[config.mk]
export PLATFORM = ihp-sg13g2
export DESIGN_NAME = voice_allocator
export DESIGN_NICKNAME = d
export VERILOG_FILES = /design/src/rtl/voice_allocator_pkg.sv /design/src/rtl/voice_allocator.sv
export SDC_FILE = /design/constraint.sdc
export NUM_CORES = 1
export LEC_CHECK = 0
export BUFFER_PORTS_ARGS = -buffer_cell sg13g2_buf_4
export CORE_UTILIZATION = 40
export DETAILED_ROUTE_END_ITERATION = 10
export PLACE_DENSITY_LB_ADDON = 0.1
export SYNTH_ARGS = -nofsm -noshare
export SYNTH_HDL_FRONTEND = slang
export SYNTH_SLANG_ARGS = --single-unit
[constraint.sdc]
create_clock -name clk_in -period 2.6 [get_ports clk_in]
set_input_delay 0.52 -clock clk_in [delete_from_list [all_inputs] [get_ports clk_in]]
set_output_delay 0.52 -clock clk_in [all_outputs]
set_load 0.02 [all_outputs]
[src/rtl/voice_allocator_pkg.sv]
// Shared constants and types for the polyphonic voice allocator.
//   MIDI_BYTES      : width of one packed MIDI event (status, data1, data2)
//   *_CH0           : channel-0 status bytes recognised by the allocator
//   CC_ALL_NOTES_OFF: controller number that releases every held voice
//   alloc_state_t   : allocator FSM states
package voice_allocator_pkg;

  localparam int MIDI_BYTES = 24;

  localparam logic [7:0] NOTE_ON_CH0      = 8'h90;
  localparam logic [7:0] NOTE_OFF_CH0     = 8'h80;
  localparam logic [7:0] CC_CH0           = 8'hB0;
  localparam logic [7:0] CC_ALL_NOTES_OFF = 8'h7B;

  typedef enum logic [1:0] {
    IDLE,
    SCAN,
    COMMIT
  } alloc_state_t;

endpackage

[src/rtl/voice_allocator.sv]
// Polyphonic voice allocator.
// Accepts one channel-0 MIDI event per handshake, scans the voice slots one
// per cycle, then commits a NOTE_ON (retrigger > free > steal oldest),
// NOTE_OFF or all-notes-off update to the per-voice registers.
// Ports:
//   clk_in, rst_n_in   : clock, asynchronous active-low reset
//   midi_event         : [23:16] status, [15:8] data1, [7:0] data2
//   event_valid_in     : midi_event is valid
//   event_ready_out    : event can be accepted this cycle (IDLE only)
//   voice_note_out     : per-voice MIDI note
//   voice_vel_out      : per-voice velocity
//   voice_gate_out     : per-voice key-held flag
//   voice_trig_out     : per-voice one-cycle (re)allocation pulse
//   steal_out          : one-cycle pulse when a held voice was stolen
module voice_allocator
  import voice_allocator_pkg::*;
#(
  parameter int NUM_VOICES = 4,
  parameter int AGE_BITS   = 8
) (
  input  logic                          clk_in,
  input  logic                          rst_n_in,
  input  logic [MIDI_BYTES-1:0]         midi_event,
  input  logic                          event_valid_in,
  output logic                          event_ready_out,
  output logic [NUM_VOICES-1:0][7:0]    voice_note_out,
  output logic [NUM_VOICES-1:0][6:0]    voice_vel_out,
  output logic [NUM_VOICES-1:0]         voice_gate_out,
  output logic [NUM_VOICES-1:0]         voice_trig_out,
  output logic                          steal_out
);

  localparam int IDXW = (NUM_VOICES > 1) ? $clog2(NUM_VOICES) : 1;
  localparam logic [IDXW-1:0] LAST_IDX = IDXW'(NUM_VOICES - 1);

  // Saturating age increment: a voice that is held forever stays "oldest"
  // instead of wrapping back to young.
  function automatic logic [AGE_BITS-1:0] age_inc(input logic [AGE_BITS-1:0] a);
    return (a == {AGE_BITS{1'b1}}) ? a : a + 1'b1;
  endfunction

  alloc_state_t            r_state;
  logic                    r_ready;
  logic [MIDI_BYTES-1:0]   r_event;
  logic [IDXW-1:0]         r_idx;

  logic [7:0]              r_note [NUM_VOICES];
  logic [6:0]              r_vel  [NUM_VOICES];
  logic [AGE_BITS-1:0]     r_age  [NUM_VOICES];
  logic [NUM_VOICES-1:0]   r_gate;
  logic [NUM_VOICES-1:0]   r_trig;
  logic                    r_steal;

  // Scan results
  logic                    r_match_found;
  logic [IDXW-1:0]         r_match_idx;
  logic                    r_free_found;
  logic [IDXW-1:0]         r_free_idx;
  logic                    r_old_found;
  logic [IDXW-1:0]         r_old_idx;
  logic [AGE_BITS-1:0]     r_old_age;

  logic [7:0]              w_status;
  logic [7:0]              w_data1;
  logic [7:0]              w_data2;
  logic                    w_is_on;
  logic                    w_is_off;
  logic                    w_is_all_off;
  logic                    w_cur_gate;
  logic [7:0]              w_cur_note;
  logic [AGE_BITS-1:0]     w_cur_age;
  logic [IDXW-1:0]         w_tgt_idx;
  logic                    w_steal;

  assign w_status = r_event[23:16];
  assign w_data1  = r_event[15:8];
  assign w_data2  = r_event[7:0];

  // A NOTE_ON with zero velocity is the running-status form of NOTE_OFF.
  assign w_is_on      = (w_status == NOTE_ON_CH0) && (w_data2 != 8'h00);
  assign w_is_off     = (w_status == NOTE_OFF_CH0) ||
                        ((w_status == NOTE_ON_CH0) && (w_data2 == 8'h00));
  assign w_is_all_off = (w_status == CC_CH0) && (w_data1 == CC_ALL_NOTES_OFF);

  assign w_cur_gate = r_gate[r_idx];
  assign w_cur_note = r_note[r_idx];
  assign w_cur_age  = r_age[r_idx];

  // Target priority: retrigger the held note, else a free slot, else steal.
  always_comb begin
    w_tgt_idx = r_old_idx;
    w_steal   = 1'b0;
    if (r_match_found) begin
      w_tgt_idx = r_match_idx;
    end else if (r_free_found) begin
      w_tgt_idx = r_free_idx;
    end else begin
      w_steal = 1'b1;
    end
  end

  always_ff @(posedge clk_in or negedge rst_n_in) begin
    if (!rst_n_in) begin
      r_state       <= IDLE;
      r_ready       <= 1'b1;
      r_event       <= '0;
      r_idx         <= '0;
      r_gate        <= '0;
      r_trig        <= '0;
      r_steal       <= 1'b0;
      r_match_found <= 1'b0;
      r_match_idx   <= '0;
      r_free_found  <= 1'b0;
      r_free_idx    <= '0;
      r_old_found   <= 1'b0;
      r_old_idx     <= '0;
      r_old_age     <= '0;
      for (int v = 0; v < NUM_VOICES; v++) begin
        r_note[v] <= '0;
        r_vel[v]  <= '0;
        r_age[v]  <= '0;
      end
    end else begin
      r_trig  <= '0;
      r_steal <= 1'b0;
      case (r_state)
        IDLE: begin
          if (event_valid_in && r_ready) begin
            r_event       <= midi_event;
            r_idx         <= '0;
            r_match_found <= 1'b0;
            r_free_found  <= 1'b0;
            r_old_found   <= 1'b0;
            r_ready       <= 1'b0;
            r_state       <= SCAN;
          end
        end

        SCAN: begin
          if (w_cur_gate && (w_cur_note == w_data1) && !r_match_found) begin
            r_match_found <= 1'b1;
            r_match_idx   <= r_idx;
          end
          if (!w_cur_gate && !r_free_found) begin
            r_free_found <= 1'b1;
            r_free_idx   <= r_idx;
          end
          // Strict '>' keeps the lowest index on equal ages.
          if (w_cur_gate && (!r_old_found || (w_cur_age > r_old_age))) begin
            r_old_found <= 1'b1;
            r_old_idx   <= r_idx;
            r_old_age   <= w_cur_age;
          end
          if (r_idx == LAST_IDX) begin
            r_state <= COMMIT;
          end else begin
            r_idx <= r_idx + 1'b1;
          end
        end

        COMMIT: begin
          if (w_is_on) begin
            for (int v = 0; v < NUM_VOICES; v++) begin
              if (v == int'(w_tgt_idx)) begin
                r_note[v] <= w_data1;
                r_vel[v]  <= w_data2[6:0];
                r_age[v]  <= '0;
                r_gate[v] <= 1'b1;
                r_trig[v] <= 1'b1;
              end else if (r_gate[v]) begin
                r_age[v] <= age_inc(r_age[v]);
              end
            end
            r_steal <= w_steal;
          end else if (w_is_off) begin
            for (int v = 0; v < NUM_VOICES; v++) begin
              if (r_gate[v] && (r_note[v] == w_data1)) begin
                r_gate[v] <= 1'b0;
              end
            end
          end else if (w_is_all_off) begin
            r_gate <= '0;
          end
          r_ready <= 1'b1;
          r_state <= IDLE;
        end

        default: begin
          r_ready <= 1'b1;
          r_state <= IDLE;
        end
      endcase
    end
  end

  assign event_ready_out = r_ready;
  assign voice_gate_out  = r_gate;
  assign voice_trig_out  = r_trig;
  assign steal_out       = r_steal;

  for (genvar g = 0; g < NUM_VOICES; g++) begin : g_out
    assign voice_note_out[g] = r_note[g];
    assign voice_vel_out[g]  = r_vel[g];
  end

endmodule

Yosys cells after proc, flatten, opt, wreduce, memory -nomap -nowiden --
Index checks and enable logic that the tools add are counted.
Storage, ports and cells: RAM bits 0, input bits 27, flip-flop bits (word level) 147, bits in read-only memories 0, memories 0, bits in latches 0, word-level logic and storage cells 183, output and inout port bits 70
Operators by class: equal/unequal tests 37, reduce and logical (&&, ||, !) cells 50, multiplexer cells 57, magnitude comparators 3, multiply operators 0, div/mod/pow operators 0, $add $sub $neg 5, bitwise gates (word level) 2, shifts and indexed selects 0
Operator list (number):
- two-way mux 8 bit | 16
- == test 8 bit (second input constant) | 7
- == test 8 bit | 5
- adder 8 x 1 -> 8 bit (second input constant) | 4
- binary-select mux 8 bit (select 2 bit) | 2
- AND reduction 4 bit | 8
- AND reduction 3 bit | 8
- two-way mux 1 bit | 21
- two-way mux 4 bit | 5
- != test 2 bit (second input constant) | 10
- logical AND 1 bit | 12
- two-way mux 2 bit | 6
- != test 3 x 2 -> 1 bit (second input constant) | 4
- AND reduction 2 bit | 6
- nonzero test 2 bit | 5
- == test 8 x 7 -> 1 bit (second input constant) | 1
- > comparator 8 bit | 1
- zero test 8 bit | 1
- != test 2 x 1 -> 1 bit (second input constant) | 4
- one-hot mux 1 bit (2 select lines) | 4
- one-hot mux 2 bit (2 select lines) | 2
- nonzero test 8 bit | 1
- == test 2 bit (first input constant) | 2
- == test 2 bit (second input constant) | 2
- 12 further kinds | 17

Longest topological paths before layout --
depth after elaboration 9, depth in mapped cells 11, gate-level depth less buffers 8

Worst setup path after synthesis --
OpenSTA, ideal clock, no wires.
path type reg-to-reg, from register r_idx[0], to register r_match_idx[0], setup time 0.123 ns, stages on the path, launching flop included 10, arrival 1.495 ns, path slack 0.982 ns, path buffers 3, path through dfrbpq_1 -> buf_8 -> buf_8 -> buf_1 -> mux4_1 -> xor2_1 -> nor3_1 -> nand4_1 -> nor2_1 -> mux2_1
On the way: cells in the longest elaborated chain, start to end 8, elaborated cells on any way between the ends 10, those cells by class eq/ne: 1; mux: 5; bitwise: 1; reduce/logical: 3
RTL lines:
- from (decl) | line voice_allocator.sv:45 | logic [IDXW-1:0] r_idx;
- from (signal assigned) | line voice_allocator.sv:157 | r_idx <= r_idx + 1'b1;
- inverter 2 -> 3 bit (not written as such) | line voice_allocator.sv:86 | assign w_cur_note = r_note[r_idx];
- binary-select mux 8 bit (select 2 bit) | line voice_allocator.sv:86
- two-way mux 8 bit (not written as such) (2 in series) | line voice_allocator.sv:86
- == test 8 bit | line voice_allocator.sv:140 | if (w_cur_gate && (w_cur_note == w_data1) && !r_match_found) begin
- logical AND 1 bit (2 in series) | line voice_allocator.sv:140
- AND reduction 2 bit (no source line)
- to (signal assigned) | line voice_allocator.sv:142 | r_match_idx <= r_idx;
- to (decl) | line voice_allocator.sv:56 | logic [IDXW-1:0] r_match_idx;
Parallel ways exist; a longest one is shown, timed or not. The select of a mux whose other input is x is not followed. A chain may end at the register's enable or synchronous reset.

Worst setup path after layout --
from register r_idx[1], to register r_old_age[0]
On the way: cells in the longest elaborated chain, start to end 8, elaborated cells on any way between the ends 10, those cells by class order compare: 1; mux: 5; bitwise: 1; reduce/logical: 3
RTL lines:
- inverter 2 -> 3 bit (not written as such) | line voice_allocator.sv:87 | assign w_cur_age = r_age[r_idx];
- binary-select mux 8 bit (select 2 bit) | line voice_allocator.sv:87
- two-way mux 8 bit (not written as such) (2 in series) | line voice_allocator.sv:87
- > comparator 8 bit | line voice_allocator.sv:149 | if (w_cur_gate && (!r_old_found || (w_cur_age > r_old_age))) begin
- logical OR 1 bit | line voice_allocator.sv:149
- logical AND 1 bit | line voice_allocator.sv:149
- AND reduction 2 bit (no source line)
- to (signal assigned) | line voice_allocator.sv:152 | r_old_age <= w_cur_age;
- to (decl) | line voice_allocator.sv:61 | logic [AGE_BITS-1:0] r_old_age;
Parallel ways exist; a longest one is shown, timed or not. The select of a mux whose other input is x is not followed.

==> impl_metrics.json <==
{
  "cellLeakagePower_nw": 1180,
  "ys_ff_latch": 147,
  "crit_type": "flip-flop to flip-flop",
  "switchingPower_mw": 1.51,
  "syn_avg_cell_area_um2": 21.3,
  "outcome": "finished with violations",
  "seq_area_frac_synth": 0.537,
  "rrSetupSlack_ns": 0.48,
  "fin_crit_ns": 2.12,
  "cp-start-kind": "flip-flop",
  "crit_required_ns": 2.84,
  "ir_drop_mv": 7.03,
  "violations": "max-fanout violations",
  "drv_cap": 0,
  "max_freq_mhz": 473,
  "final_layout_size_suffix_gt1_frac": 0.202,
  "maxUsedRoutingLayer": "Metal4",
  "io_buffers": 96,
  "die_w_um": 218,
  "first_global_vias": 5632,
  "grt_overflow": 0,
  "register_area_mm2": 0.00720,
  "tns_ns": 0,
  "arrival_ns": 2.36,
  "wl_metal4_um": 531,
  "syn_area_mm2": 0.0134,
  "die_y_um": 218,
  "grt_setup_unrepaired": "false",
  "setup_viol": 0,
  "min-delay-start": "r_age[7]$_DFFE_PN0P_",
  "finalNetCount": 821,
  "drtIter0Drc": 192,
  "power.density_mw_per_mm2": 456,
  "cp-end-kind": "flip-flop",
  "slowest_stage": "o21ai_1",
  "ctsHoldBuffers": 0,
  "cts.sinks": 147,
  "r2r_cells": 9,
  "rows": 48,
  "relSlewSlack": 0.767,
  "h-tree-depth": 5,
  "fin_cells": 805,
  "hpwl_mm": 20.7,
  "multi_input_area_mm2": 0.00560,
  "cts_tree": "built",
  "grt_util_all_layers": 0.0768,
  "initial_core_util": 0.405,
  "timing.hold.worst_path_depth": 2,
  "stdcell_area_mm2": 0.0163,
  "numCtsBuffers": 49,
  "grt_pass1_wl_mm": 41.4,
  "finClkSkew_ns": 0.0102,
  "crit_path_cell_trace": "buf_1, mux4_1, nor2b_1, nand2b_1, nor4_2, nor3_1, or4_1, o21ai_1, mux2_1",
  "p_clk_frac": 0.353,
  "crit_start": "r_idx[1]$_DFFE_PN0P_",
  "tightest_slew_ns": 0.585,
  "ios": 97,
  "grt_max_degree": 17,
  "metal2_length_mm": 14.0,
  "dieArea_mm2": 0.0475,
  "finalHoldViolations": 0,
  "routed-wl-metal3_mm": 12.4,
  "fillCellCount": 1794,
  "clk_path_buf_depth": 3,
  "synth_cells": 629,
  "swShare": 0.203,
  "viasPerCell": 6.44,
  "fanout_violations": 1,
  "synthesis.nets": 656,
  "drv_slew": 0,
  "syn2layout_area_growth_pct": 21.9,
  "p_int_mw": 5.94,
  "vias": 5188,
  "reg2reg_from": "r_idx[1]$_DFFE_PN0P_",
  "insertion_delay_ns": 0.37,
  "clk_pin_slew_ns": 0.03,
  "ys_types": 35,
  "dp_cells": 743,
  "wl_mm": 27.0,
  "postRouteAntennaNets": 0,
  "holdPathEnd": "r_age[7]$_DFFE_PN0P_",
  "drc": 0,
  "hold_path_class": "flip-flop to flip-flop",
  "finalPower_mw": 7.45,
  "cts_setup_buffers": 0,
  "r2r-end": "r_old_age[0]$_DFFE_PN0P_",
  "path_max_fanout": 8,
  "seq_power_share": 0.488,
  "gp_congestion": 0.519,
  "antenna_found_initial": 0,
  "cts-root-buf": "buf_8",
  "first_pass_iters": 4,
  "combPwrFrac": 0.159,
  "core-area_mm2": 0.0331,
  "cts_resized": 0,
  "max_stage_delay_ns": 0.47,
  "min_period_over_period": 0.814,
  "tap_cells": 0,
  "n_antenna_cell": 0,
  "wl_per_cell_um": 33.5,
  "ys_warn_count": 1,
  "dpl_cell_area_mm2": 0.0148
}
how the worst max path moves through the flow:
stage / slack (ns) / cells past startpoint / end
floorplan: 0.98 / 9 / r_match_idx[0]$_DFFE_PN0P_
global placement: 0.49 / 7 / voice_vel_out[12]$_DFFE_PN0P_
finish: 0.48 / 9 / r_old_age[0]$_DFFE_PN0P_
detailed placement: 0.47 / 9 / r_old_age[3]$_DFFE_PN0P_
global route: 0.28 / 9 / r_old_age[0]$_DFFE_PN0P_
CTS: 0.46 / 9 / r_old_age[0]$_DFFE_PN0P_
per-stage QoR:
stage,worst slack [ns],utilization,hold WS (ns)
2_1_floorplan,0.982,-,0.272
3_3_place_gp,0.492,0.446,0.302
3_5_place_dp,0.468,0.446,0.306
4_1_cts,0.457,0.494,0.304
5_1_grt,0.283,0.494,0.297
6_report,0.485,0.494,0.313
registers in the layout (all words and copies together) (netlist names), 4 cells and up:
name            cells
r_age              32
r_event            24
r_old_age           8
voice_gate_out      4
voice_note_out     32
voice_trig_out      4
voice_vel_out      28
placed cells by master, fill, tap and decap left out, drive strengths merged, types with 10 or more instances in the layout:
cell type	count
nor3	10
nor4	15
and2	10
xor2	42
dfrbpq	147
o21ai	61
a21oi	32
mux2	102
inv	32
nand2	35
nor2b	11
mux4	17
nand3	16
nor2	16
buf	207
cells by family (layout without fill, tap and decap cells):
logic type / after synthesis / after routing / synth area share
AOI/OAI and AO/OA: 102 / 102 / 0.0711
xor gates and xnor gates: 48 / 48 / 0.0520
buffers and inverters: 63 / 239 / 0.0448
DFF: 147 / 147 / 0.537
muxes: 119 / 119 / 0.187
and+or+nand+nor: 150 / 150 / 0.108
synthesized netlist by cell type, drive strengths merged:
cell type  instances  area share
nand2b             8      0.0054
or3                3      0.0031
a21o               3      0.0028
nand4              5      0.0041
nand3             16       0.011
nor2b             11      0.0083
nand3b             1     0.00095
or2                3      0.0020
xor2              42       0.045
xnor2              6      0.0065
nand2             35       0.019
and3               9      0.0085
a22oi              6      0.0049
nor2              16      0.0087
or4                4      0.0043
and4               4      0.0043
a21oi             32       0.022
o21ai             61       0.041
buf               44       0.037
and2              10      0.0068
dfrbpq           147        0.54
nor3              10      0.0073
mux2             102        0.14
nor4              15       0.015
mux4              17       0.048
inv               19      0.0077
worst max-delay path, delay by kind of cell (launching register included):
| kind | cells | cell delay, ns |
|---|---|---|
| compound gates | 1 | 0.47 |
| buf+inv | 1 | 0.19 |
| flops | 1 | 0.27 |
| mux | 2 | 0.46 |
| simple gates | 5 | 0.62 |
cell type report:
cell class	instances	share of cell area
inverter	19	0.00633
timing repair buffer	158	0.114
sequential	147	0.441
multi-input combinational	419	0.343
clock inverter	13	0.00433
clock buffer	49	0.0921
power by group through the flow:
stage	Combinational, mW	Clock, mW	Sequential, mW
floorplan	1.03	0	3.54
global placement	1.18	0	3.66
detailed placement	1.19	0	3.67
CTS	1.20	2.66	3.64
global route	1.29	2.77	3.68
finish	1.19	2.63	3.64
routing by layer:
layer   vias to the layer above  GRT usage
Metal1                     2713          -
Metal2                     2398      0.186
Metal3                       77      0.126
Metal4                        0    0.00157
Metal5                        -          0
Power figures use the tool's default switching activity.
